===== src/rtl/temp_sensor_pkg.sv =====
// Shared constants, frame layout and FSM encoding for the temperature sensor reader.
package temp_sensor_pkg;

    localparam int unsigned FRAME_BITS = 12;
    localparam int unsigned RAW_MSB    = 11;
    localparam int unsigned RAW_LSB    = 2;
    localparam int unsigned FAULT_BIT  = 0;
    localparam int unsigned RAW_W      = 10;
    localparam int unsigned SUM_W      = 12;

    typedef enum logic [1:0] {
        IDLE,
        SETUP,
        SHIFT,
        DONE
    } state_e;

    // Sign-extend a raw quarter-degree sample to accumulator width.
    function automatic logic signed [SUM_W-1:0] sext_raw(input logic signed [RAW_W-1:0] r);
        return {{(SUM_W-RAW_W){r[RAW_W-1]}}, r};
    endfunction

endpackage


===== src/rtl/temp_avg4.sv =====
// 4-sample moving average of raw quarter-degree readings, output in whole degrees C.
module temp_avg4
    import temp_sensor_pkg::*;
(
    input  logic                    clk,
    input  logic                    reset,
    input  logic                    push,
    input  logic signed [RAW_W-1:0] sample,
    output logic signed [7:0]       avg
);

    logic signed [RAW_W-1:0] win_q [4];
    logic signed [RAW_W-1:0] win_d [4];
    logic                    primed_q;
    logic signed [SUM_W-1:0] sum_c;

    // avg already reflects a sample being pushed this cycle, so the caller can register it directly.
    always_comb begin
        for (int i = 0; i < 4; i++) begin
            win_d[i] = win_q[i];
        end
        if (push) begin
            win_d[0] = sample;
            for (int i = 1; i < 4; i++) begin
                win_d[i] = primed_q ? win_q[i-1] : sample;
            end
        end
        sum_c = sext_raw(win_d[0]) + sext_raw(win_d[1]) + sext_raw(win_d[2]) + sext_raw(win_d[3]);
        // Dropping the low 4 bits of a signed sum is an arithmetic shift right by 4.
        avg   = sum_c[SUM_W-1:4];
    end

    always_ff @(posedge clk) begin
        if (!reset) begin
            for (int i = 0; i < 4; i++) begin
                win_q[i] <= '0;
            end
            primed_q <= 1'b0;
        end else if (push) begin
            for (int i = 0; i < 4; i++) begin
                win_q[i] <= win_d[i];
            end
            primed_q <= 1'b1;
        end
    end

endmodule


===== src/rtl/temp_sensor_reader.sv =====
// Periodic SPI-style reader for a 12-bit serial temperature sensor with fault rejection
// and a smoothed, registered whole-degree output.
module temp_sensor_reader
    import temp_sensor_pkg::*;
#(
    parameter int unsigned       CLK_DIV       = 4,
    parameter int unsigned       SAMPLE_PERIOD = 1000,
    parameter logic signed [7:0] RESET_TEMP    = 8'sd25
) (
    input  logic              clk,
    input  logic              reset,
    input  logic              miso,
    output logic              sclk,
    output logic              cs_n,
    output logic signed [7:0] temperature,
    output logic              temp_valid,
    output logic              sensor_fault
);

    localparam int unsigned DIV_W = (CLK_DIV > 1) ? $clog2(CLK_DIV) : 1;
    localparam int unsigned PER_W = (SAMPLE_PERIOD > 1) ? $clog2(SAMPLE_PERIOD) : 1;
    localparam int unsigned BIT_W = $clog2(FRAME_BITS);

    state_e                  state_q;
    logic [DIV_W-1:0]        div_q;
    logic [BIT_W-1:0]        bit_q;
    logic [PER_W-1:0]        per_q;
    logic [PER_W-1:0]        per_d;
    logic [FRAME_BITS-1:0]   shift_q;
    logic                    cs_n_q;
    logic                    sclk_q;
    logic signed [7:0]       temp_q;
    logic                    valid_q;
    logic                    fault_q;
    logic                    div_last_c;
    logic                    push_c;
    logic signed [7:0]       avg_c;

    assign div_last_c = (div_q == DIV_W'(CLK_DIV - 1));
    assign push_c     = (state_q == DONE) && !shift_q[FAULT_BIT];
    assign per_d      = (per_q == PER_W'(SAMPLE_PERIOD - 1)) ? '0 : per_q + PER_W'(1);

    always_ff @(posedge clk) begin
        if (!reset) begin
            per_q <= '0;
        end else begin
            per_q <= per_d;
        end
    end

    // Conversion sequencer; cs_n/sclk are registered alongside the state.
    always_ff @(posedge clk) begin
        if (!reset) begin
            state_q <= IDLE;
            div_q   <= '0;
            bit_q   <= '0;
            shift_q <= '0;
            cs_n_q  <= 1'b1;
            sclk_q  <= 1'b0;
        end else begin
            case (state_q)
                IDLE: begin
                    if (per_q == '0) begin
                        state_q <= SETUP;
                        cs_n_q  <= 1'b0;
                        div_q   <= '0;
                    end
                end
                SETUP: begin
                    if (div_last_c) begin
                        state_q <= SHIFT;
                        bit_q   <= BIT_W'(FRAME_BITS - 1);
                        div_q   <= '0;
                    end else begin
                        div_q <= div_q + DIV_W'(1);
                    end
                end
                SHIFT: begin
                    if (!div_last_c) begin
                        div_q <= div_q + DIV_W'(1);
                    end else begin
                        div_q <= '0;
                        if (!sclk_q) begin
                            sclk_q  <= 1'b1;
                            shift_q <= {shift_q[FRAME_BITS-2:0], miso};
                        end else begin
                            sclk_q <= 1'b0;
                            if (bit_q == '0) begin
                                state_q <= DONE;
                                cs_n_q  <= 1'b1;
                            end else begin
                                bit_q <= bit_q - BIT_W'(1);
                            end
                        end
                    end
                end
                DONE: begin
                    state_q <= IDLE;
                end
                default: begin
                    state_q <= IDLE;
                    cs_n_q  <= 1'b1;
                    sclk_q  <= 1'b0;
                end
            endcase
        end
    end

    temp_avg4 u_avg (
        .clk    (clk),
        .reset  (reset),
        .push   (push_c),
        .sample ($signed(shift_q[RAW_MSB:RAW_LSB])),
        .avg    (avg_c)
    );

    always_ff @(posedge clk) begin
        if (!reset) begin
            temp_q  <= RESET_TEMP;
            valid_q <= 1'b0;
            fault_q <= 1'b0;
        end else begin
            valid_q <= push_c;
            if (state_q == DONE) begin
                fault_q <= shift_q[FAULT_BIT];
            end
            if (push_c) begin
                temp_q <= avg_c;
            end
        end
    end

    assign cs_n         = cs_n_q;
    assign sclk         = sclk_q;
    assign temperature  = temp_q;
    assign temp_valid   = valid_q;
    assign sensor_fault = fault_q;

endmodule


===== config.mk =====
export PLATFORM = asap7
export DESIGN_NAME = temp_sensor_reader
export DESIGN_NICKNAME = d
export VERILOG_FILES = /design/src/rtl/temp_sensor_pkg.sv /design/src/rtl/temp_avg4.sv /design/src/rtl/temp_sensor_reader.sv
export SDC_FILE = /design/constraint.sdc
export NUM_CORES = 1
export LEC_CHECK = 0
export BUFFER_PORTS_ARGS = -buffer_cell BUFx4_ASAP7_75t_R
export CORE_ASPECT_RATIO = 2
export CORE_MARGIN = 0.75
export CORE_UTILIZATION = 35
export CORNER = TC
export DETAILED_ROUTE_END_ITERATION = 10
export GPL_ROUTABILITY_DRIVEN = 1
export SLEW_MARGIN = 20
export SYNTH_ARGS = -nofsm -noshare
export SYNTH_HDL_FRONTEND = slang
export SYNTH_SLANG_ARGS = --single-unit

===== constraint.sdc =====
# times in ps, capacitances in fF
create_clock -name clk -period 595 [get_ports clk]
set_clock_uncertainty 10 [all_clocks]
set_input_delay 119 -clock clk [delete_from_list [all_inputs] [get_ports clk]]
set_output_delay 119 -clock clk [all_outputs]
set_load 1 [all_outputs]

===== asap7_excerpts/config.mk =====
# Excerpt of asap7/config.mk
# The design's config.mk overrides what is set with ?=.
export DONT_USE_CELLS          = *x1p*_ASAP7* *xp*_ASAP7*
export DONT_USE_CELLS          += SDF* ICG*
export MIN_ROUTING_LAYER       ?= M2
export MIN_CLK_ROUTING_LAYER   ?= M4
export MAX_ROUTING_LAYER       ?= M7

===== asap7_excerpts/tech.lef =====
# Excerpt of asap7/lef/asap7_tech_1x_201209.lef
LAYER M2
  TYPE ROUTING ;
  DIRECTION HORIZONTAL ;
  WIDTH 0.018 ;
  PITCH 0.045 0.036 ;
END M2
LAYER M3
  TYPE ROUTING ;
  DIRECTION VERTICAL ;
  PITCH 0.036 ;
  WIDTH 0.018 ;
END M3
LAYER M4
  TYPE ROUTING ;
  DIRECTION HORIZONTAL ;
  PITCH 0.048 ;
  WIDTH 0.024 ;
END M4
LAYER M5
  TYPE ROUTING ;
  DIRECTION VERTICAL ;
  PITCH 0.048 ;
  WIDTH 0.024 ;
END M5
LAYER M6
  TYPE ROUTING ;
  DIRECTION HORIZONTAL ;
  PITCH 0.064 ;
  WIDTH 0.032 ;
END M6
LAYER M7
  TYPE ROUTING ;
  DIRECTION VERTICAL ;
  PITCH 0.064 ;
  WIDTH 0.032 ;
  TYPE ROUTING ;
  DIRECTION VERTICAL ;
END M7
# Excerpt of asap7/lef/asap7sc7p5t_28_R_1x_220121a.lef
SITE asap7sc7p5t
  CLASS CORE ;
  SIZE 0.054 BY 0.270 ;
END asap7sc7p5t

===== asap7_excerpts/setRC.tcl =====
# Excerpt of asap7/setRC.tcl
# kohm/um and fF/um, for estimates until the routed wires are extracted.
set_layer_rc -layer M2 -resistance 4.62311E-02 -capacitance 1.84542E-01
set_layer_rc -layer M3 -resistance 3.63251E-02 -capacitance 1.53955E-01
set_layer_rc -layer M4 -resistance 2.03083E-02 -capacitance 1.89434E-01
set_layer_rc -layer M5 -resistance 1.93005E-02 -capacitance 1.71593E-01
set_layer_rc -layer M6 -resistance 1.18619E-02 -capacitance 1.76146E-01
set_layer_rc -layer M7 -resistance 1.25311E-02 -capacitance 1.47030E-01
set_wire_rc -signal -resistance 3.23151E-02 -capacitance 1.73323E-01
set_wire_rc -clock -resistance 5.13971E-02 -capacitance 1.44549E-01

===== asap7_excerpts/cells.lib =====
/* An excerpt, not the whole library; the values are those that the flow read. It holds, for a
   selection of cell families, the type with the most instances after synthesis (run 1). Some cells
   of the worst setup path after layout (run 1) are included. Delay tables are given for some arcs
   of that path. Further tables are examples, with their first few index points only. All files have
   the units and conditions of the first. Everything else is left out. */
/* asap7/lib/NLDM/asap7sc7p5t_AO_RVT_TT_nldm_211120.lib.gz */
library (asap7sc7p5t_AO_RVT_TT_nldm_211120) {
  delay_model : table_lookup;
  capacitive_load_unit (1,ff);
  leakage_power_unit : "1pW";
  time_unit : "1ps";
  voltage_unit : "1V";
  nom_temperature : 25;
  nom_voltage : 0.7;
  operating_conditions (PVT_0P7V_25C) {
    process : 1;
    temperature : 25;
    voltage : 0.7;
  }
  lu_table_template (delay_template_7x7_x1) {
    variable_1 : input_net_transition;
    variable_2 : total_output_net_capacitance;
  }
  cell (AO21x1_ASAP7_75t_R) {
    area : 0.08748;
    leakage_power () {
      value : 121.333;
    }
    pin (Y) {
      direction : output;
      function : "(A1 * A2) + (B)";
      timing () {
        related_pin : "A2";
        timing_sense : positive_unate;
        timing_type : combinational;
        cell_rise (delay_template_7x7_x1) {
          index_1 ("5, 10, 20, 40, 80, 160, 320");
          index_2 ("0.72, 1.44, 2.88, 5.76, 11.52, 23.04, 46.08");
          values ( \
            "16.8038, 20.1051, 26.1078, 37.6107, 60.3662, 105.754, 196.461", \
            "18.3292, 21.6238, 27.6304, 39.1432, 61.905, 107.305, 198.041", \
            "21.2231, 24.5057, 30.5382, 42.0399, 64.8235, 110.225, 200.943", \
            "25.2341, 28.6033, 34.7902, 46.37, 69.168, 114.581, 205.303", \
            "30.7877, 34.2057, 40.339, 51.9906, 75.0325, 120.461, 211.18", \
            "38.0617, 41.5957, 47.7751, 59.34, 82.2048, 127.989, 218.891", \
            "47.2921, 51.3045, 57.6855, 69.2553, 92.0466, 137.555, 229.176" \
          );
        }
      }
    }
    pin (A1) {
      direction : input;
      capacitance : 0.556025;
    }
    pin (A2) {
      direction : input;
      capacitance : 0.57002;
    }
    pin (B) {
      direction : input;
      capacitance : 0.570737;
    }
  }
}
/* asap7/lib/NLDM/asap7sc7p5t_INVBUF_RVT_TT_nldm_220122.lib.gz */
library (asap7sc7p5t_INVBUF_RVT_TT_nldm_211120) {
  lu_table_template (delay_template_7x7_x1) {
    variable_1 : input_net_transition;
    variable_2 : total_output_net_capacitance;
  }
  cell (BUFx6f_ASAP7_75t_R) {
    area : 0.1458;
    pin (Y) {
      direction : output;
      function : "A";
      timing () {
        related_pin : "A";
        timing_sense : positive_unate;
        timing_type : combinational;
        cell_rise (delay_template_7x7_x1) {
          index_1 ("5, 10, 20, 40, 80, 160, 320");
          index_2 ("2.88, 5.76, 11.52, 23.04, 46.08, 92.16, 184.32");
          values ( \
            "14.6889, 17.1104, 21.3629, 29.3102, 44.8283, 75.684, 137.297", \
            "16.4199, 18.8364, 23.095, 31.0416, 46.5694, 77.4367, 139.047", \
            "19.7255, 22.1322, 26.3731, 34.3126, 49.7557, 80.5637, 142.182", \
            "24.7103, 27.1907, 31.4782, 39.4574, 54.9336, 85.8037, 147.427", \
            "31.5073, 34.1041, 38.4662, 46.4557, 61.9693, 92.7839, 154.335", \
            "40.4254, 43.3018, 47.886, 55.9021, 71.342, 102.21, 164.215", \
            "51.7087, 55.0676, 60.1395, 68.4044, 83.7605, 114.497, 176.085" \
          );
        }
      }
    }
    pin (A) {
      direction : input;
      capacitance : 1.20287;
    }
  }
  cell (INVx1_ASAP7_75t_R) {
    area : 0.04374;
    leakage_power () {
      value : 51.1588;
    }
    pin (Y) {
      direction : output;
      function : "!A";
    }
    pin (A) {
      direction : input;
      capacitance : 0.619928;
    }
  }
}
/* asap7/lib/NLDM/asap7sc7p5t_SEQ_RVT_TT_nldm_220123.lib */
library (asap7sc7p5t_SEQ_RVT_TT_nldm_220123) {
  power_lut_template (passive_power_template_7x1) {
    variable_1 : input_transition_time;
  }
  cell (DFFHQNx1_ASAP7_75t_R) {
    area : 0.2916;
    leakage_power () {
      value : 229.737;
    }
    pin (QN) {
      direction : output;
      function : "IQN";
    }
    pin (CLK) {
      direction : input;
      capacitance : 0.474736;
      internal_power () {
        when : "(!D * !QN)";
        fall_power (passive_power_template_7x1) {
          index_1 ("5, 10, 20");
          values ( \
            "0.573837, 0.570405, 0.564506" \
          );
        }
      }
    }
    pin (D) {
      direction : input;
      capacitance : 0.558822;
    }
    ff (IQN,IQNN) {
      clocked_on : "CLK";
      next_state : "!D";
    }
  }
}

# [Word level (Yosys, flattened, before mapping)]
# Memories as Yosys holds them, arrays and structs flattened.
# Cells that the tools add are included.
[op_classes] n_addsub=6 multipliers=0 n_div=0 n_lt_le_gt_ge=0 n_eq_ne=11 n_shift=0 mux=32 n_bitwise=6 reduce_logical=16
[ops] cell="two-way mux 10 bit" n=7
[ops] cell="two-way mux 40 bit" n=1
[ops] cell="two-way mux 4 bit" n=4
[ops] cell="AND reduction 5 bit" n=3
[ops] cell="two-way mux 2 bit" n=7
[ops] cell="adder 11 x 10 -> 12 bit" n=1
[ops] cell="adder 12 x 10 -> 12 bit" n=1
[ops] cell="!= test 2 bit (second input constant)" n=6
[ops] cell="adder 10 x 10 -> 11 bit" n=1
[ops] cell="adder 10 x 1 -> 10 bit (second input constant)" n=1
[ops] cell="equality test 10 bit (second input constant)" n=1
[ops] cell="zero test 10 bit" n=1
[ops] cell="two-way mux 1 bit" n=9
[ops] cell="one-hot mux 2 bit (4 select lines)" n=1
[ops] cell="one-hot mux 4 bit (2 select lines)" n=1
[ops] cell="equality test 2 bit (second input constant)" n=3
[ops] cell="nonzero test 2 bit" n=3
[ops] cell="zero test 4 bit" n=1
[ops] cell="bitwise OR 1 bit" n=4
[ops] cell="one-hot mux 2 bit (2 select lines)" n=1
[ops] cell="AND reduction 2 bit" n=2
[ops] cell="OR reduction 2 bit" n=2
[ops] cell="subtractor 4 x 1 -> 4 bit (second input constant)" n=1
[ops] cell="AND reduction 3 bit" n=1
[ops] cell="7 further kinds" n=8
[word_totals] register_bits=43 latchBits=0 ramBits=40 romBits=0 input_bits=3 output_inout_bits=12 elab_cells=83 memories=1
[memory_table] name="u_avg.win_q" words=4 word_bits=10 rd=4 rd_ports_with_merged_regs=0 write_ports=4 line="temp_avg4.sv:12" text="logic signed [RAW_W-1:0] win_q [4];"

# [Longest topological paths before layout]
# Gate-level depths: netlist (run 1).
[logic_depth] ltp_word=6 ltp_mapped=16 ltp_nobuf=14

# [Modules after synthesis]
# Synthesis (run 1) repeated with hierarchy kept, for this count alone.
[unflattened] hier_cells=512 hier_area_um2=67.680
[by_module_without_submodules] module="temp_avg4" instances=1 cells_per_inst=306 area_each_um2=40.576 seq_area_each_um2=11.956
[by_module_without_submodules] module="temp_sensor_reader" instances=1 cells_per_inst=206 area_each_um2=27.104 seq_area_each_um2=12.247

# [Least setup slack after synthesis (run 1)]
# OpenSTA, ideal clock, no wires.
[synth_path] path_kind="register to register" startpoint="reg state_q[0]" endpoint="reg temp_q[6] (netlist: temperature[6])" setup_time_ps=20.4 t_arrival_ps=550.4 required_ps=564.6 path_slack_ps=14.2 path_stages_with_launch=17 path_buffers=2 synth_period_minus_slack_ps=580.8 path_cell_list="DFFHQNx1 -> BUFx6f -> NOR2x2 -> AND2x2 -> BUFx2 -> OA211x2 -> AO21x1 -> FAx1 -> INVx1 -> FAx1 -> OR2x2 -> MAJx2 -> OA211x2 -> AO21x1 -> AOI21x1 -> AND4x1 -> AO221x1"
[synth_rtl] item="start: declaration" line="temp_sensor_reader.sv:24" text="state_e state_q;"
[synth_rtl] item="start signal: assignment" line="temp_sensor_reader.sv:54" text="state_q <= IDLE;"
[synth_rtl] item="start signal: assignment" line="temp_sensor_reader.sv:64" text="state_q <= SETUP;"
[synth_rtl] item="start signal: assignment" line="temp_sensor_reader.sv:71" text="state_q <= SHIFT;"
[synth_rtl] item="end signal: assignment" line="temp_sensor_reader.sv:128" text="temp_q <= avg_c;"
[synth_rtl] item="end: declaration" line="temp_sensor_reader.sv:32" text="logic signed [7:0] temp_q;"

# [The excerpt's cells in the synthesized netlist (run 1)]
[synth_cell_usage] cell_type="DFFHQNx1" n=83 total_area_um2=24.203
[synth_cell_usage] cell_type="INVx1" n=80 total_area_um2=3.499
[synth_cell_usage] cell_type="AO21x1" n=59 total_area_um2=5.161
[synth_cell_usage] cell_type="BUFx6f" n=1 total_area_um2=0.146
[synth_cell_usage] cell_type="other types (29)" n=307 total_area_um2=33.403
[synth_cell_usage] cell_type="total" n=530 total_area_um2=66.412

# [Worst setup path after layout (run 1), arc by arc]
# Loads are pin plus wire capacitance. Wire resistance can move a delay away from a plain table lookup.
[layout_path_start] path_kind="register to register" launch_clock_arrival_ps=63.8
[layout_path_arcs] cell_type="DFFHQNx1" pins="CLK to QN" edges="rise to rise" wire_delay_in_ps=0.0 in_slew_ps=24.1 fanout=2 output_load_fF=2.74 cell_delay_ps=64.9
[layout_path_arcs] cell_type="NOR2x2" pins="A to Y" edges="rise to fall" wire_delay_in_ps=0.2 in_slew_ps=36.3 fanout=2 output_load_fF=1.79 cell_delay_ps=18.1
[layout_path_arcs] cell_type="BUFx3" pins="A to Y" edges="fall to fall" wire_delay_in_ps=0.1 in_slew_ps=17.5 fanout=9 output_load_fF=7.58 cell_delay_ps=28.5
[layout_path_arcs] cell_type="NAND2x2" pins="A to Y" edges="fall to rise" wire_delay_in_ps=1.5 in_slew_ps=23.4 fanout=5 output_load_fF=5.26 cell_delay_ps=24.6
[layout_path_arcs] cell_type="BUFx6f" pins="A to Y" edges="rise to rise" wire_delay_in_ps=0.5 in_slew_ps=32.1 fanout=14 output_load_fF=10.91 cell_delay_ps=26.9
[layout_path_arcs] cell_type="AO21x1" pins="A2 to Y" edges="rise to rise" wire_delay_in_ps=5.0 in_slew_ps=27.2 fanout=2 output_load_fF=2.83 cell_delay_ps=31.8
[layout_path_arcs] cell_type="FAx1" pins="B to SN" edges="rise to fall" wire_delay_in_ps=0.1 in_slew_ps=29.7 fanout=1 output_load_fF=1.09 cell_delay_ps=51.1
[layout_path_arcs] cell_type="INVx1" pins="A to Y" edges="fall to rise" wire_delay_in_ps=0.2 in_slew_ps=37.3 fanout=1 output_load_fF=1.56 cell_delay_ps=20.5
[layout_path_arcs] cell_type="FAx1" pins="CI to SN" edges="rise to fall" wire_delay_in_ps=0.1 in_slew_ps=23.6 fanout=2 output_load_fF=1.82 cell_delay_ps=62.7
[layout_path_arcs] cell_type="XOR2x2" pins="B to Y" edges="fall to rise" wire_delay_in_ps=0.2 in_slew_ps=58.4 fanout=3 output_load_fF=3.49 cell_delay_ps=52.4
[layout_path_arcs] cell_type="NAND2x1" pins="B to Y" edges="rise to fall" wire_delay_in_ps=0.7 in_slew_ps=22.9 fanout=2 output_load_fF=1.43 cell_delay_ps=13.6
[layout_path_arcs] cell_type="OR4x1" pins="D to Y" edges="fall to fall" wire_delay_in_ps=0.1 in_slew_ps=15.6 fanout=1 output_load_fF=0.77 cell_delay_ps=39.0
[layout_path_arcs] cell_type="AND3x1" pins="A to Y" edges="fall to fall" wire_delay_in_ps=0.1 in_slew_ps=14.1 fanout=3 output_load_fF=2.65 cell_delay_ps=23.7
[layout_path_arcs] cell_type="AOI21x1" pins="A2 to Y" edges="fall to rise" wire_delay_in_ps=0.2 in_slew_ps=21.7 fanout=2 output_load_fF=2.08 cell_delay_ps=20.0
[layout_path_arcs] cell_type="AND4x1" pins="D to Y" edges="rise to rise" wire_delay_in_ps=0.1 in_slew_ps=26.2 fanout=1 output_load_fF=0.51 cell_delay_ps=31.6
[layout_path_arcs] cell_type="AO221x1" pins="C to Y" edges="rise to rise" wire_delay_in_ps=0.0 in_slew_ps=13.8 fanout=1 output_load_fF=0.61 cell_delay_ps=20.3
[layout_path_end] t_arrival_ps=602.7 required_ps=637.6 path_slack_ps=34.9

==> impl_metrics.ini, run 1 <==
[status]
status = finished clean

[logic_synthesis]
netlist-cell-type-count = 33
synth_ff_type = DFFHQNx1
avgSynthCellArea_sq_um = 0.1253
synthTopCellsByArea = DFFHQNx1 36%, OA211x2 7.9%, AO21x1 7.8%
synth_area_leader_cell = DFFHQNx1
synth_fp_nets = 551
yosysSeqAreaShare_pct = 36.44
ys_top_cells_by_count = 83 x DFFHQNx1, 80 x INVx1, 59 x AO21x1
netlist_area_sq_um = 66.41
yosysMostFrequentCell = DFFHQNx1
synth_cells = 530
ys_ff_latch = 83
yosysTopAreaCellShare_pct = 36.44
synthArstFlopShare_pct = 0
ys_warn_count = 1

[cells_and_area]
nNetsFinal = 569
regArea_sq_um = 24.20
fillers = 905
multi_input_area_sq_um = 36.76
n_antenna_cell = 0
final_area_sq_um = 73.34
synthToLayoutAreaGrowth_pct = 10.43
final_layout_size_suffix_gt1_share_pct = 36.48

[cts]
hold_buffers = 0
insertion_delay_ps = 64
cts_tree = built
clockBufferDepth = 2
htreeDepth = 3
clock-sinks = 83
clk_root_buffer_cell = BUFx4
numCtsBuffers = 9
path_clk_slew_ps = 24

[flow_run]
maxCapViolCount = 0

[critical_path]
timing.critical_path.to_type = flop
start_kind = flop
cp.required_ps = 638
crit_buf_inv = 3
worstPathArrival_ps = 603
slowest_delay_ps = 65
path_class = flop to flop
path_cells = NOR2x2 > BUFx3 > NAND2x2 > BUFx6f > AO21x1 > FAx1 > INVx1 > FAx1 > XOR2x2 > NAND2x1 > OR4x1 > AND3x1 > AOI21x1 > AND4x1 > AO221x1
slowest_stage = DFFHQNx1
cpMostUsedCell = FAx1
critical_path.top_delay_family = simple AND/OR/NAND/NOR gates
crit_fanout = 14

[timing]
period_share_pct = 94.13
max_clock_freq_mhz = 1785
slew_headroom_pct = 61.40
finalCriticalPeriod_ps = 560.1
setup_viol = 0
rsz0062_at_grt = false
maxSlewViolCount = 0
worstMarginPinSlew_ps = 123.5
tns_ps = 0
hold_violations = 0

[pwr]
leakage_uw = 0.07852
cellPowerDensity_nw_per_um2 = 3784
vdd_drop_max_uv = 1239

[drt]
routed_wl_mm = 1.186
drc_errors = 0
wl_per_cell_microns = 1.711
drt_iter0_markers = 106
ant_nets = 0
via_per_inst = 6.395
drtPass1Iterations = 4
via_count = 4432

[floorplanning]
coreArea_sq_um = 186.3
start_util_pct = 35.64
num_rows = 71
die_w_microns = 11.24
die_y_microns = 20.98
dieArea_sq_um = 235.8
ioPinCount = 15

[placement]
portBuffers = 14
place.gp.congestion = 0.5700
dpl_cell_area_sq_um = 71.46
hpwl_microns = 888.3

[global_routing]
grt_max_degree = 67
grt.overflow.total = 0
grt_pass1_wl_mm = 1.962
grt_usage_pct = 6.469
grt_pass1_vias = 4285

[worst_hold_path]
holdCritPathClass = flop to flop
-- final timing paths --
kind	cells after the start	to	start	slack [ps]
setup / recovery	15	temperature[6]	state_q[1]	35
hold / removal	1	temperature[4]	temperature[4]	42
setup reg to reg	15	temperature[6]	state_q[1]	35
hold reg to reg	1	temperature[4]	temperature[4]	42
-- what timing repair did --
item / 4_1_cts / 5_1_grt
resized for setup: 0 / 1
endpoints found under the hold margin: 0 / 0
endpoints found under the setup margin: 0 / 2
setup buffers: 0 / 4
-- state kept, by name (all words and copies together) (netlist names) --
signal	cells
shift_q	12
temp_valid	1
cs_n	1
sclk	1
u_avg.primed_q	1
temperature	8
sensor_fault	1
per_q	10
state_q	2
bit_q	4
div_q	2
u_avg.win_q	40
-- worst register-to-register path, stage delays in order, from the launching register on --
cell      delay, ps
DFFHQNx1         65
NOR2x2           18
BUFx3            29
NAND2x2          26
BUFx6f           27
AO21x1           37
FAx1             51
INVx1            21
FAx1             63
XOR2x2           53
NAND2x1          14
OR4x1            39
AND3x1           24
AOI21x1          20
AND4x1           32
AO221x1          20
-- layout make-up --
class,count,share of cell area (%)
clock buffers,12,1.730
clock inverters,2,0.1988
inverters,80,4.771
multi-input cells,341,50.12
flip-flops and latches,83,33.00
well taps,142,5.646
repair buffers,33,4.533
-- through the flow --
| stage | worst slack [ps] | hold WS (ps) | power, uW | cells | util (%) |
|---|---|---|---|---|---|
| after floorplan | 14.20 | 40.84 | 189.9 | 530 | - |
| after global placement | 23.70 | 42.23 | 191.5 | 675 | 38.35 |
| after detailed placement | 16.42 | 42.42 | 191.8 | 675 | 38.35 |
| after CTS | 16.14 | 42.32 | 279.3 | 689 | 39.11 |
| after global routing | 13.38 | 43.95 | 284.6 | 693 | 39.36 |
| final | 34.91 | 42.15 | 277.5 | 693 | 39.36 |
-- cell usage in the layout, fill, tap and decap left out --
master / count
AND2x2: 49
AND2x4: 1
AND3x1: 16
AND4x1: 7
AO21x1: 59
AO221x1: 2
AO22x1: 6
AO33x2: 1
AOI21x1: 5
AOI22x1: 3
BUFx10: 2
BUFx2: 2
BUFx3: 16
BUFx4: 23
BUFx6f: 2
DFFHQNx1: 83
FAx1: 18
INVx1: 80
INVx3: 2
MAJx2: 5
NAND2x1: 27
NAND2x2: 1
NAND3x1: 1
NOR2x1: 7
NOR2x2: 1
NOR3x1: 2
OA211x2: 45
OA21x2: 22
OA22x2: 3
OAI21x1: 9
OR2x2: 13
OR3x1: 18
OR4x1: 3
OR5x1: 1
XNOR2x1: 3
XNOR2x2: 7
XOR2x2: 6
-- per-layer routing --
layer  vias up  track usage (%)  routed length (microns)
M1        1770                -                        -
M2        2474            11.62                      396
M3         161            15.94                      714
M4          27            1.302                       50
M5           0            1.919                       25
M6           0                0                        0
M7           -                0                        0
-- power by group --
| group | switching (uW) | internal [uW] |
|---|---|---|
| logic | 8.48 | 7.36 |
| clock network | 53.9 | 38.9 |
| registers | 2.06 | 167 |
-- logic make-up after synthesis --
group,Yosys count,share of synthesized area [%]
compound gates,155,24.68
simple gates,147,20.13
fa+ha+maj,23,6.520
buf+inv,106,8.299
xor+xnor,16,3.930
flops,83,36.44
Power figures use the tool's default switching activity.
==> inputs of run 2 (changes only) <==
--- a/config.mk
+++ b/config.mk
@@ -6,12 +6,15 @@
 export NUM_CORES = 1
 export LEC_CHECK = 0
 export BUFFER_PORTS_ARGS = -buffer_cell BUFx4_ASAP7_75t_R
+export CELL_PAD_IN_SITES_DETAIL_PLACEMENT = 0
+export CELL_PAD_IN_SITES_GLOBAL_PLACEMENT = 1
 export CORE_ASPECT_RATIO = 2
 export CORE_MARGIN = 0.75
 export CORE_UTILIZATION = 35
 export CORNER = TC
 export DETAILED_ROUTE_END_ITERATION = 10
 export GPL_ROUTABILITY_DRIVEN = 1
+export PLACE_DENSITY_LB_ADDON = 0.1
 export SLEW_MARGIN = 20
 export SYNTH_ARGS = -nofsm -noshare
 export SYNTH_HDL_FRONTEND = slang
==> run 2 against run 1 <==
  * Sequential share of layout area decreased by 0.26 points
  * Register-to-register slack got worse by 9 ps
  * Worst hold slack got worse by 0.59 ps
  * Highest routed layer unchanged
  * Largest cell class unchanged
  * Total power increased by 10%
==> impl_metrics.ini, run 2 (synthesis results as in run 1) <==
[global_routing]
grt_pass1_vias = 4227
grt_pass1_wl_mm = 2.062
grt_max_degree = 67
grt_usage_pct = 7.041
grt.overflow.total = 0

[cts]
insertion_delay_ps = 66
hold_buffers = 0
cts_tree = built
htreeDepth = 3
clk_root_buffer_cell = BUFx4
clock-sinks = 83
clockBufferDepth = 2
path_clk_slew_ps = 29
numCtsBuffers = 9

[status]
status = finished clean

[timing]
maxSlewViolCount = 0
rsz0062_at_grt = false
tns_ps = 0
worstMarginPinSlew_ps = 145.6
slew_headroom_pct = 54.51
finalCriticalPeriod_ps = 568.7
setup_viol = 0
hold_violations = 0
max_clock_freq_mhz = 1759
period_share_pct = 95.57

[critical_path]
cp.required_ps = 639
path_class = flop to flop
crit_start = state_q[1]
crit_fanout = 11
timing.critical_path.to_type = flop
slowest_stage = FAx1
r2r_start = state_q[1]
path_cells = NOR2x2 > BUFx3 > NAND2x2 > BUFx6f > AO21x1 > FAx1 > INVx1 > FAx1 > XOR2x2 > NAND2x1 > OR4x1 > AND3x1 > AOI21x1 > AND4x1 > AO221x1
cpMostUsedCell = FAx1
worstPathArrival_ps = 613
slowest_delay_ps = 72
start_kind = flop

[cells_and_area]
reg_top3 = u_avg.win_q (40), shift_q (12), per_q (10)
largest_reg_flops = 40
regArea_sq_um = 24.20
synthToLayoutAreaGrowth_pct = 11.31
nNetsFinal = 569
n_antenna_cell = 0
final_cell_mix = 83 x DFFHQNx1, 80 x INVx1, 59 x AO21x1
final_layout_size_suffix_gt1_share_pct = 36.71
multi_input_area_sq_um = 36.76
fillers = 964
layout_commonest_cell = DFFHQNx1
largest_register = u_avg.win_q
post-route-util_pct = 39.67

[placement]
place.gp.congestion = 0.5493
portBuffers = 14
hpwl_microns = 964.5

[pwr]
vdd_drop_max_uv = 1207
leakage_uw = 0.07925
cellPowerDensity_nw_per_um2 = 4141

[drt]
drt_iter0_markers = 76
routed_wl_mm = 1.274
wl_per_cell_microns = 1.833
drc_errors = 0
via_count = 4308
ant_nets = 0
drtPass1Iterations = 3
via_per_inst = 6.199

[floorplanning]
die_y_microns = 20.98
start_util_pct = 35.64
num_rows = 71
coreArea_sq_um = 186.3
ioPinCount = 15
die_w_microns = 11.24
dieArea_sq_um = 235.8

[flow_run]
maxCapViolCount = 0

[worst_hold_path]
holdCritPathClass = flop to flop
worstHoldStart = temperature[4]
-- run 2: through the flow --
stage	worst slack, ps	cell area [sq um]	instances	total power, uW	hold slack (ps)
after global placement	18.69	71.34	675	191.8	42.42
after floorplan	14.20	66.41	530	189.9	40.84
after CTS	12.63	73.42	691	308.6	42.16
after global routing	2.056	73.92	695	314.2	44.12
after detailed placement	14.43	71.34	675	191.8	42.48
final	26.34	73.92	695	306.1	41.56
-- run 2: report_power, final --
group          switching (uW)  internal [uW]  leakage (uW)
registers                2.07            167        0.0182
logic                    8.37           7.35        0.0584
clock network            61.6           60.0       0.00273
-- run 2: timing repair --
action                     CTS  global route
setup endpoints to repair    0             2
resized for setup            0             4
setup buffers                0             4
-- run 2: cell type report --
type | instances | area share (%)
sequential | 83 | 32.74
multi-input combinational | 341 | 49.72
tap | 142 | 5.602
clock inverter | 3 | 0.3945
clock buffer | 13 | 2.426
inverter | 80 | 4.734
timing repair buffer | 33 | 4.379
-- run 2: worst paths after layout --
path | to | cells after the start | slack [ps]
min reg2reg | temperature[4] | 1 | 42
max | temperature[6] | 15 | 26
min | temperature[4] | 1 | 42
max reg2reg | temperature[6] | 15 | 26
-- run 2: critical path, delay by kind of cell (launching register included) --
family / cells / cell delay [ps]
simple gates: 6 / 159
fa+ha+maj: 2 / 116
buf+inv: 3 / 79
compound gates: 3 / 71
flops: 1 / 66
xor+xnor: 1 / 52
-- run 2: metal layers --
layer | vias to the layer above | routed length, microns | GRT usage [%]
M1 | 1767 | - | -
M2 | 2425 | 460 | 13.15
M3 | 102 | 753 | 16.98
M4 | 14 | 39 | 1.441
M5 | 0 | 21 | 2.022
M6 | 0 | 0 | 0
M7 | - | 0 | 0
==> inputs of run 3 (changes only) <==
--- a/config.mk
+++ b/config.mk
@@ -15,6 +15,7 @@
 export DETAILED_ROUTE_END_ITERATION = 10
 export GPL_ROUTABILITY_DRIVEN = 1
 export PLACE_DENSITY_LB_ADDON = 0.1
+export RECOVER_POWER = 50
 export SLEW_MARGIN = 20
 export SYNTH_ARGS = -nofsm -noshare
 export SYNTH_HDL_FRONTEND = slang
==> run 3 against run 2 <==
  * Combinational power barely moved
  * Setup slack got worse by 0.45 ps
  * Clock power barely moved
  * Total power barely moved
  * Core utilization barely moved
  * Cell count did not move
  * Die area did not move
  * Critical path depth did not move
  * Register-to-register slack barely moved
  * Count of clock-buffer cells in the layout did not move
  * Critical path type unchanged
  * Critical endpoint unchanged
  * Highest routed layer unchanged
==> impl_metrics.ini, run 3 (synthesis results as in run 1) <==
[cts]
cts_tree = built
hold_buffers = 0
numCtsBuffers = 9
clockBufferDepth = 2
htreeDepth = 3
clock-sinks = 83
clk_root_buffer_cell = BUFx4
insertion_delay_ps = 66
path_clk_slew_ps = 28

[cells_and_area]
fillers = 967
layout_commonest_cell = DFFHQNx1
reg_top3 = u_avg.win_q (40), shift_q (12), per_q (10)
n_antenna_cell = 0
synthToLayoutAreaGrowth_pct = 11.22
final_layout_size_suffix_gt1_share_pct = 36.71
multi_input_area_sq_um = 36.76
nNetsFinal = 569
largest_reg_flops = 40
final_cell_mix = 83 x DFFHQNx1, 80 x INVx1, 59 x AO21x1
stdcell_count = 695
regArea_sq_um = 24.20
largest_register = u_avg.win_q

[timing]
period_share_pct = 95.65
maxSlewViolCount = 0
worstMarginPinSlew_ps = 235.5
max_clock_freq_mhz = 1757
finalCriticalPeriod_ps = 569.1
slew_headroom_pct = 26.41
hold_violations = 0
rsz0062_at_grt = false
tns_ps = 0
setup_viol = 0

[flow_run]
maxCapViolCount = 0

[drt]
drt_iter0_markers = 73
ant_nets = 0
wl_per_cell_microns = 1.833
drc_errors = 0
via_count = 4301
drtPass1Iterations = 3
routed_wl_mm = 1.274
via_per_inst = 6.188

[global_routing]
grt.overflow.total = 0
grt_pass1_vias = 4227
grt_usage_pct = 7.041
grt_pass1_wl_mm = 2.062
grt_max_degree = 67

[floorplanning]
die_y_microns = 20.98
coreArea_sq_um = 186.3
ioPinCount = 15
start_util_pct = 35.64
die_w_microns = 11.24
num_rows = 71
dieArea_sq_um = 235.8

[critical_path]
path_cells = NOR2x2 > BUFx3 > NAND2x2 > BUFx6f > AO21x1 > FAx1 > INVx1 > FAx1 > XOR2x2 > NAND2x1 > OR4x1 > AND3x1 > AOI21x1 > AND4x1 > AO221x1
cpMostUsedCell = FAx1
worstPathArrival_ps = 613
critical_path.top_delay_family = simple AND/OR/NAND/NOR gates
slowest_stage = FAx1
cp.required_ps = 639
timing.critical_path.to_type = flop
crit_fanout = 11
slowest_delay_ps = 72
path_class = flop to flop
start_kind = flop
crit_buf_inv = 3

[status]
status = finished clean

[placement]
hpwl_microns = 964.5
placed_cells = 675
place.gp.congestion = 0.5493
portBuffers = 14

[pwr]
leakage_uw = 0.07906
vdd_drop_max_uv = 1207
cellPowerDensity_nw_per_um2 = 4144

[worst_hold_path]
holdCritPathClass = flop to flop
run 3: worst paths after layout:
path,startpoint,endpoint,slack (ps),cells after the start
worst max-delay path,state_q[1],temperature[6],26,15
worst max register to register,state_q[1],temperature[6],26,15
worst min-delay path,temperature[4],temperature[4],42,1
worst min register to register,temperature[4],temperature[4],42,1
run 3: where the power goes:
group	total, uW	internal (uW)	leakage, uW	switching [uW]
clock	122	60.0	0.00273	61.7
sequential	169	167	0.0182	2.07
combinational	15.8	7.33	0.0582	8.37
total	306	234	0.0791	72.1
run 3: stage by stage:
step | power (uW) | utilization (%) | instance area, sq um | hold WS (ps) | worst slack (ps)
2_1_floorplan | 189.9 | - | 66.41 | 40.84 | 14.20
3_3_place_gp | 191.8 | 38.29 | 71.34 | 42.42 | 18.69
3_5_place_dp | 191.8 | 38.29 | 71.34 | 42.48 | 14.43
4_1_cts | 308.6 | 39.41 | 73.42 | 42.16 | 12.63
5_1_grt | 314.2 | 39.64 | 73.86 | 44.12 | 1.703
6_report | 306.1 | 39.64 | 73.86 | 41.56 | 25.89
run 3: timing repair:
action / in CTS / in global routing
setup buffers: 0 / 4
endpoints found under the hold margin: 0 / 0
setup endpoints to repair: 0 / 2
resized for setup: 0 / 4
run 3: final cells by class:
| type | count | area share (%) |
|---|---|---|
| Multi-Input combinational cell | 341 | 49.76 |
| Sequential cell | 83 | 32.77 |
| Tap cell | 142 | 5.606 |
| Inverter | 80 | 4.737 |
| Timing Repair Buffer | 33 | 4.303 |
| Clock buffer | 13 | 2.428 |
| Clock inverter | 3 | 0.3948 |
run 3: routing by layer:
layer  vias to the layer above  routed length, microns  track usage (%)
M1                        1767                       -                -
M2                        2413                     458            13.15
M3                         107                     753            16.98
M4                          14                      41            1.441
M5                           0                      21            2.022
M6                           0                       0                0
M7                           -                       0                0
